==> config.mk <==
export PLATFORM = ihp-sg13g2
export DESIGN_NAME = frame_sequencer
export DESIGN_NICKNAME = d
export VERILOG_FILES = /design/src/rtl/frame_sequencer_pkg.sv /design/src/rtl/frame_sequencer_wait_timer.sv /design/src/rtl/frame_sequencer.sv
export SDC_FILE = /design/constraint.sdc
export NUM_CORES = 1
export LEC_CHECK = 0
export ABC_AREA = 1
export BUFFER_PORTS_ARGS = -buffer_cell sg13g2_buf_4
export CORE_UTILIZATION = 35
export DETAILED_ROUTE_END_ITERATION = 8
export SLEW_MARGIN = 5
export SYNTH_ARGS = -nofsm -noshare
export SYNTH_HDL_FRONTEND = slang
export SYNTH_SLANG_ARGS = --single-unit
==> constraint.sdc <==
create_clock -name clk -period 4.9 [get_ports clk]
set_clock_uncertainty 0.05 [all_clocks]
set_input_delay 0.49 -clock clk [delete_from_list [all_inputs] [get_ports clk]]
set_output_delay 0.49 -clock clk [all_outputs]
set_load 0.1 [all_outputs]
==> src/rtl/frame_sequencer_pkg.sv <==
// Shared definitions for the frame sequencer.
//   state_t  : sequencer state encoding (IDLE, ISSUE, WAIT, DONE, ERR)
//   OP_PUSH  : op value selecting a frame push (write, stack grows down)
//   OP_POP   : op value selecting a frame pop (read, stack shrinks up)
package frame_sequencer_pkg;

  typedef enum logic [2:0] {
    ST_IDLE  = 3'd0,
    ST_ISSUE = 3'd1,
    ST_WAIT  = 3'd2,
    ST_DONE  = 3'd3,
    ST_ERR   = 3'd4
  } state_t;

  localparam logic OP_PUSH = 1'b0;
  localparam logic OP_POP  = 1'b1;

endpackage

==> src/rtl/frame_sequencer_wait_timer.sv <==
// Per-word wait timer for the frame sequencer.
//   clk, reset : clock and asynchronous active-high reset
//   clear      : restart the count at 0 (held during the issue cycle)
//   enable     : count one wait cycle
//   expired    : the current wait cycle is the TIMEOUT-th one for this word
module wait_timer #(
  parameter int TIMEOUT = 15
) (
  input  logic clk,
  input  logic reset,
  input  logic clear,
  input  logic enable,
  output logic expired
);

  logic [7:0] count;

  // count holds (number of wait cycles already elapsed), so it reads
  // TIMEOUT-1 during the TIMEOUT-th wait cycle.
  assign expired = (count == 8'(TIMEOUT - 1));

  always_ff @(posedge clk or posedge reset) begin
    if (reset) begin
      count <= '0;
    end else if (clear) begin
      count <= '0;
    end else if (enable && !expired) begin
      count <= count + 8'd1;
    end
  end

endmodule

==> src/rtl/frame_sequencer.sv <==
// Frame sequencer: moves an NWORDS-word frame between a register frame and a
// memory-resident stack, one handshaken access per word.
//   clk, reset          : clock, asynchronous active-high reset
//   start, op, sp_in    : request (op 0 = push, 1 = pop) and starting stack ptr
//   src_data            : frame to push, slot k at [k*DATA_W +: DATA_W]
//   mem_req/we/addr/wdata, mem_rdata, dataReady : memory access port
//   busy, done, err     : status (done/err are one-cycle pulses)
//   sp_out, dst_data    : updated stack pointer, popped frame
module frame_sequencer
  import frame_sequencer_pkg::*;
#(
  parameter int DATA_W  = 16,
  parameter int ADDR_W  = 12,
  parameter int NWORDS  = 4,
  parameter int TIMEOUT = 15
) (
  input  logic                     clk,
  input  logic                     reset,
  input  logic                     start,
  input  logic                     op,
  input  logic [ADDR_W-1:0]        sp_in,
  input  logic [NWORDS*DATA_W-1:0] src_data,
  output logic                     mem_req,
  output logic                     mem_we,
  output logic [ADDR_W-1:0]        mem_addr,
  output logic [DATA_W-1:0]        mem_wdata,
  input  logic [DATA_W-1:0]        mem_rdata,
  input  logic                     dataReady,
  output logic                     busy,
  output logic                     done,
  output logic                     err,
  output logic [ADDR_W-1:0]        sp_out,
  output logic [NWORDS*DATA_W-1:0] dst_data
);

  // Word index width; word arrays are padded to a power of two so every
  // index value of k selects a real entry.
  localparam int IW = (NWORDS > 1) ? $clog2(NWORDS) : 1;
  localparam int NSLOT = 2 ** IW;

  state_t              state;
  logic                op_q;
  logic [ADDR_W-1:0]   sp_q;
  logic [NWORDS*DATA_W-1:0] src_q;
  logic [IW-1:0]       k;
  logic                expired;

  logic [DATA_W-1:0]   src_words [NSLOT];
  logic [DATA_W-1:0]   dst_words [NSLOT];

  logic [IW-1:0]       k_inc;
  logic [IW-1:0]       dst_idx;

  assign k_inc   = k + IW'(1);
  // Pop fills slots from the top down so the frame comes back in push order.
  assign dst_idx = IW'(NWORDS - 1) - k;

  for (genvar gi = 0; gi < NSLOT; gi++) begin : g_src
    if (gi < NWORDS) begin : g_used
      assign src_words[gi] = src_q[gi*DATA_W +: DATA_W];
    end else begin : g_pad
      assign src_words[gi] = '0;
    end
  end

  for (genvar gi = 0; gi < NWORDS; gi++) begin : g_dst
    assign dst_data[gi*DATA_W +: DATA_W] = dst_words[gi];
  end

  // Push walks down from sp-1, pop walks up from sp; both wrap naturally.
  function automatic logic [ADDR_W-1:0] word_addr(input logic op_f,
                                                  input logic [ADDR_W-1:0] sp,
                                                  input logic [IW-1:0] idx);
    if (op_f == OP_PUSH) return sp - ADDR_W'(1) - ADDR_W'(idx);
    else                 return sp + ADDR_W'(idx);
  endfunction

  wait_timer #(.TIMEOUT(TIMEOUT)) u_wait_timer (
    .clk    (clk),
    .reset  (reset),
    .clear  (state == ST_ISSUE),
    .enable (state == ST_WAIT),
    .expired(expired)
  );

  always_ff @(posedge clk or posedge reset) begin
    if (reset) begin
      state     <= ST_IDLE;
      op_q      <= OP_PUSH;
      sp_q      <= '0;
      src_q     <= '0;
      k         <= '0;
      mem_req   <= 1'b0;
      mem_we    <= 1'b0;
      mem_addr  <= '0;
      mem_wdata <= '0;
      busy      <= 1'b0;
      done      <= 1'b0;
      err       <= 1'b0;
      sp_out    <= '0;
      for (int i = 0; i < NSLOT; i++) dst_words[i] <= '0;
    end else begin
      case (state)
        ST_IDLE: begin
          if (start) begin
            op_q      <= op;
            sp_q      <= sp_in;
            src_q     <= src_data;
            k         <= '0;
            state     <= ST_ISSUE;
            busy      <= 1'b1;
            mem_req   <= 1'b1;
            mem_we    <= (op == OP_PUSH);
            mem_addr  <= word_addr(op, sp_in, '0);
            mem_wdata <= (op == OP_PUSH) ? src_data[DATA_W-1:0] : '0;
          end
        end
        ST_ISSUE: begin
          // Address, direction and write data are left untouched until the
          // word completes so the memory sees a stable request.
          mem_req <= 1'b0;
          state   <= ST_WAIT;
        end
        ST_WAIT: begin
          if (dataReady) begin
            if (op_q == OP_POP) dst_words[dst_idx] <= mem_rdata;
            if (k == IW'(NWORDS - 1)) begin
              state  <= ST_DONE;
              done   <= 1'b1;
              sp_out <= (op_q == OP_PUSH) ? sp_q - ADDR_W'(NWORDS)
                                          : sp_q + ADDR_W'(NWORDS);
            end else begin
              k         <= k_inc;
              state     <= ST_ISSUE;
              mem_req   <= 1'b1;
              mem_addr  <= word_addr(op_q, sp_q, k_inc);
              mem_wdata <= (op_q == OP_PUSH) ? src_words[k_inc] : '0;
            end
          end else if (expired) begin
            state <= ST_ERR;
            err   <= 1'b1;
          end
        end
        ST_DONE: begin
          done  <= 1'b0;
          busy  <= 1'b0;
          state <= ST_IDLE;
        end
        ST_ERR: begin
          err   <= 1'b0;
          busy  <= 1'b0;
          state <= ST_IDLE;
        end
        default: begin
          state <= ST_IDLE;
          busy  <= 1'b0;
          done  <= 1'b0;
          err   <= 1'b0;
        end
      endcase
    end
  end

endmodule

==> Word level (Yosys, flattened, before mapping) <==
Index checks and enable logic that the tools add are counted.
{ "op_classes": {"n_eq_ne": 13, "magnitude_cmp": 3, "n_mux": 41, "reduce_logical": 19, "n_addsub": 9, "bitwise": 6} }
{ "ops": {"columns": ["operator", "n"], "rows": [
  ["$mux 16", 8],
  ["$mux 12", 6],
  ["$bwmux 64", 1],
  ["$bmux 16 s2", 1],
  ["$demux 16 s2", 1],
  ["$pmux 16 s2", 1],
  ["$pmux 12 s2", 1],
  ["$sub 12x1->12 const B", 2],
  ["$mux 8", 2],
  ["$add 12x2->12", 1],
  ["$add 12x3->12 const B", 1],
  ["$ne 2x2->1 const B", 6],
  ["$reduce_and 3->1", 4],
  ["$sub 12x2->12", 1],
  ["$sub 12x3->12 const B", 1],
  ["$mux 3", 3],
  ["$pmux 3 s3", 1],
  ["$add 8x1->8 const B", 1],
  ["$eq 8x4->1 const B", 1],
  ["$mux 2", 4],
  ["$reduce_and 4->1", 2],
  ["$mux 1", 7],
  ["$eq 3x2->1 const B", 2],
  ["$ge 3x3->1 const B", 2],
  ["20 further kinds", 31]
]} }
{ "word_totals": {"in_bits": 97, "register_bits": 199, "elab_cells": 109} }

==> Logic depth before layout (Yosys ltp) <==
{ "logic_depth": {"word_depth": 9, "mapped_depth": 15, "ltp_nobuf": 14} }

==> Cells and area by module <==
From an unflattened synthesis, not the netlist that was laid out.
{ "hier_totals": {"cells_unflattened": 952, "hier_area_um2": 16810.8} }
{ "modules_own_cells": {"columns": ["mod", "cells_per_inst", "n_inst", "seq_area_each_um2", "area_each_um2"], "rows": [
  ["frame_sequencer", 891, 1, 9356.9, 15958.0],
  ["wait_timer", 61, 1, 391.9, 852.8]
]} }

==> Worst setup path before layout <==
OpenSTA, ideal clock, no wires.
{ "synth_timing": {"path_type": "input port to flip-flop", "start": "in op", "end": "reg mem_addr[11]", "arrival_time_ns": 1.441, "slack_ns": 3.286, "setup_time_ns": 0.123, "stages": 14, "path_cell_list": "buf_8 nor2_2 nand2_2 nor2_2 nand2_2 nor2_2 inv_2 nor2_2 inv_2 nor2_2 nand3_1 xnor2_1 a21oi_2 a21oi_1"} }
{ "synth_between": {"elab_chain_cells": 3} }
{ "synth_rtl": {"columns": ["element", "line_no", "text"], "rows": [
  ["from (decl)", "frame_sequencer.sv:20", "input logic op,"],
  ["$mux 12", "frame_sequencer.sv:74", "if (op_f == OP_PUSH) return sp - ADDR_W'(1) - ADDR_W'(idx);"],
  ["$mux 12", "frame_sequencer.sv:105", "if (start) begin"],
  ["$pmux 12 s2", "frame_sequencer.sv:103", "case (state)"],
  ["to (signal assigned)", "frame_sequencer.sv:114", "mem_addr <= word_addr(op, sp_in, '0);"],
  ["to (signal assigned)", "frame_sequencer.sv:136", "mem_addr <= word_addr(op_q, sp_q, k_inc);"],
  ["to (decl)", "frame_sequencer.sv:25", "output logic [ADDR_W-1:0] mem_addr,"]
]} }
No other way between the ends. The select of a mux whose other input is x is not followed.
A chain may end at the register's enable or synchronous reset.

==> Worst setup path after layout <==
{ "layout_timing": {"start": "reg state[2]", "end": "reg dst_words (netlist bit dst_data[10])"} }
{ "layout_between": {"elab_chain_cells": 2} }
{ "layout_rtl": {"columns": ["element", "line_no", "text"], "rows": [
  ["from (decl)", "frame_sequencer.sv:41", "state_t state;"],
  ["from (signal assigned)", "frame_sequencer.sv:88", "state <= ST_IDLE;"],
  ["from (signal assigned)", "frame_sequencer.sv:110", "state <= ST_ISSUE;"],
  ["from (signal assigned)", "frame_sequencer.sv:122", "state <= ST_WAIT;"],
  ["$eq 3x2->1", "frame_sequencer.sv:103", null],
  ["$reduce_and 3->1 (no source line)", null, null],
  ["to (signal, indexed assignment)", "frame_sequencer.sv:126", "if (op_q == OP_POP) dst_words[dst_idx] <= mem_rdata;"],
  ["to (decl)", "frame_sequencer.sv:49", "logic [DATA_W-1:0] dst_words [NSLOT];"]
]} }
No other way between the ends.

==> results.yml <==
cells_and_area:
  final_nets: 1341
  final_util_pct: 45.7
  drive_above_1_share_pct: 23.0
  multi_input_area_mm2: 0.00597
  regArea_mm2: 0.00975
  final_common_cell: "buf_4"
  design_area_mm2: 0.0214
  antennaDiodeCount: 0
  fillers: 2740
  finalNonFillerCells: 1249
  final_cell_mix: "buf_4, dfrbpq_1, nand2_1"
  synthToLayoutAreaGrowth_pct: 28.7
clock_tree:
  cts_sinks: 199
  clkLatencyLatePin_ns: 0.37
  cts_resized: 0
  ctsHoldBuffers: 0
  clock_path_buffers: 3
  clk_pin_slew_ns: 0.03
  cts_buffers: 49
  cts_tree: "done"
  cts_root_buffer: "buf_8"
  post-cts-setup-buffers: 0
  h-tree-depth: 5
pwr:
  leakage_nw: 1750
  power.density_mw_per_mm2: 375
  p_total_mw: 8.03
  ir_worst_vdd_mv: 4.78
worst_setup_path:
  startpoint_type: "flip-flop"
  arrival_ns: 2.02
  cp_slowest_stage_delay_ns: 0.22
  ff2ff_path_depth: 11
  cp.required_ns: 5.09
  critPathTopFamily: "buffers and inverters"
  endpoint: "dst_data[10]"
  startpoint: "state[2]"
  cp_max_fo: 8
  crit_path_end_kind: "flip-flop"
  slowest_stage: "nand2_1"
  crit_type: "flip-flop to flip-flop"
  rrSetupSlack_ns: 3.07
  path_cells: "nor2_2, inv_1, nor2_2, inv_4, nor2_1, nand2_1, buf_1, buf_1, buf_1, buf_1, o21ai_1"
  crit_top_cell: "buf_1"
  r2r-start: "state[2]"
  path_buf_inv: 6
  cp.depth: 11
  worst_r2r_endpoint: "dst_data[10]"
global_routing:
  grt_pass1_vias: 7846
  gr-usage-all-layers_pct: 7.77
  grt_max_degree: 17
  grt_pass1_wl_mm: 57.4
  antenna_found_initial: 0
  grt.overflow.total: 0
die:
  die_h_um: 253
  initial_core_util_pct: 35.5
  tapCellCount: 0
  fp-row-count: 57
  chipWidth_um: 253
  core_region_area_mm2: 0.0470
  io_pins: 206
  dieArea_mm2: 0.0641
drt:
  drtAntennaViolNets: 0
  drt_iter0_markers: 375
  drt_wl_total_mm: 38.1
  drc: 0
  dr.pass1.iters: 4
  wl_per_cell_um: 30.5
  routed_via_density: 5.92
  via_count: 7398
timing:
  fin_hold_ws_ns: 0.241
  setup_viol: 0
  rsz0062_at_grt: "false"
  tns_ns: 0
  fmax_mhz: 547
  slew_headroom_pct: 78.1
  worst_pin_slew_ns: 0.549
  finalCriticalPeriod_ns: 1.83
  maxSlewViolCount: 0
  fin_ws_ns: 3.07
  drv_fanout: 1
  post-route-period-util_pct: 37.3
  hold_violations: 0
placed_design:
  dp_hpwl_mm: 30.3
  pre_cts_ws_ns: 2.85
  dpl-instance-area_mm2: 0.0199
  gp_congestion: 0.581
  dpl.cell_count: 1193
  io_buffers: 205
synth:
  synthCells: 943
  synth-warning-count: 1
  syn_nets: 1040
  yosys_register_bits: 199
  seq_area_frac_synth_pct: 58.5
  syn_avg_cell_area_um2: 17.7
  synth_area_mm2: 0.0167
  synth_cell_types: 34
run_status:
  violations: "fanout limit"
  status: "finished, violations left"
hold_path:
  hp-class: "flip-flop to flip-flop"
run:
  cap_violations: 0
-- flip-flops by register name, indices dropped and copies added (netlist names), 2 cells and up --
| signal | flops |
|---|---|
| k | 2 |
| src_q | 64 |
| mem_wdata | 16 |
| u_wait_timer.count | 8 |
| mem_addr | 12 |
| state | 3 |
| sp_out | 12 |
| sp_q | 12 |
| dst_data | 64 |
-- power by group --
group          switching [mW]  total [mW]  internal (mW)
clock                   0.507        1.48          0.974
sequential              0.299        3.48           3.18
combinational            2.13        3.07          0.943
-- layer usage --
layer	GRT usage, %	routed length (um)
Metal5	0	0
Metal4	0.0878	588
Metal3	14.1	19400
Metal2	17.1	18100
-- synthesized netlist by cell type, drive strengths merged --
| cell | count | area share, % |
|---|---|---|
| dfrbpq | 199 | 59 |
| nand2 | 147 | 6.6 |
| o21ai | 98 | 5.3 |
| inv | 88 | 3.0 |
| a21oi | 75 | 4.1 |
| nor2 | 70 | 3.3 |
| mux2 | 61 | 6.6 |
| buf | 53 | 2.7 |
| nand3 | 39 | 2.1 |
| a22oi | 38 | 2.5 |
| xnor2 | 21 | 1.8 |
| nor3 | 18 | 1.1 |
| nor2b | 16 | 0.91 |
| nand4 | 5 | 0.33 |
| a21o | 3 | 0.23 |
| nand3b | 3 | 0.23 |
| and2 | 2 | 0.12 |
| nand2b | 2 | 0.14 |
| nor4 | 2 | 0.13 |
| a221oi | 1 | 0.087 |
| and3 | 1 | 0.076 |
| xor2 | 1 | 0.087 |
-- cells by family after synthesis --
| group | after synthesis | synth area share, % |
|---|---|---|
| compound gates | 215 | 12.2 |
| buf+inv | 141 | 5.70 |
| simple gates | 305 | 15.0 |
| mux | 61 | 6.64 |
| xor+xnor | 22 | 1.92 |
| flops | 199 | 58.5 |
-- layout make-up --
class,instances,area share (%)
Clock buffer,49,7.01
Sequential cell,199,45.5
Multi-Input combinational cell,603,27.8
Timing Repair Buffer,303,17.2
Inverter,88,2.33
Clock inverter,7,0.178
-- worst min path at each step --
stage	from	endpoint	slack, ns	cells after the start
after CTS	src_data[46]	src_q[46]	0.22	2
after floorplan	u_wait_timer.count[3]	u_wait_timer.count[3]	0.21	2
after detailed placement	u_wait_timer.count[3]	u_wait_timer.count[3]	0.23	2
final	u_wait_timer.count[3]	u_wait_timer.count[3]	0.24	2
after global routing	src_data[46]	src_q[46]	0.22	2
after global placement	dst_data[32]	dst_data[32]	0.23	2
-- tightest hold or removal path, stage by stage, from the launching register on --
cell	delay [ns]
dfrbpq_1	0.17
a21oi_1	0.05
nor3_1	0.04
Note: power is estimated with default switching activity, not from simulation.
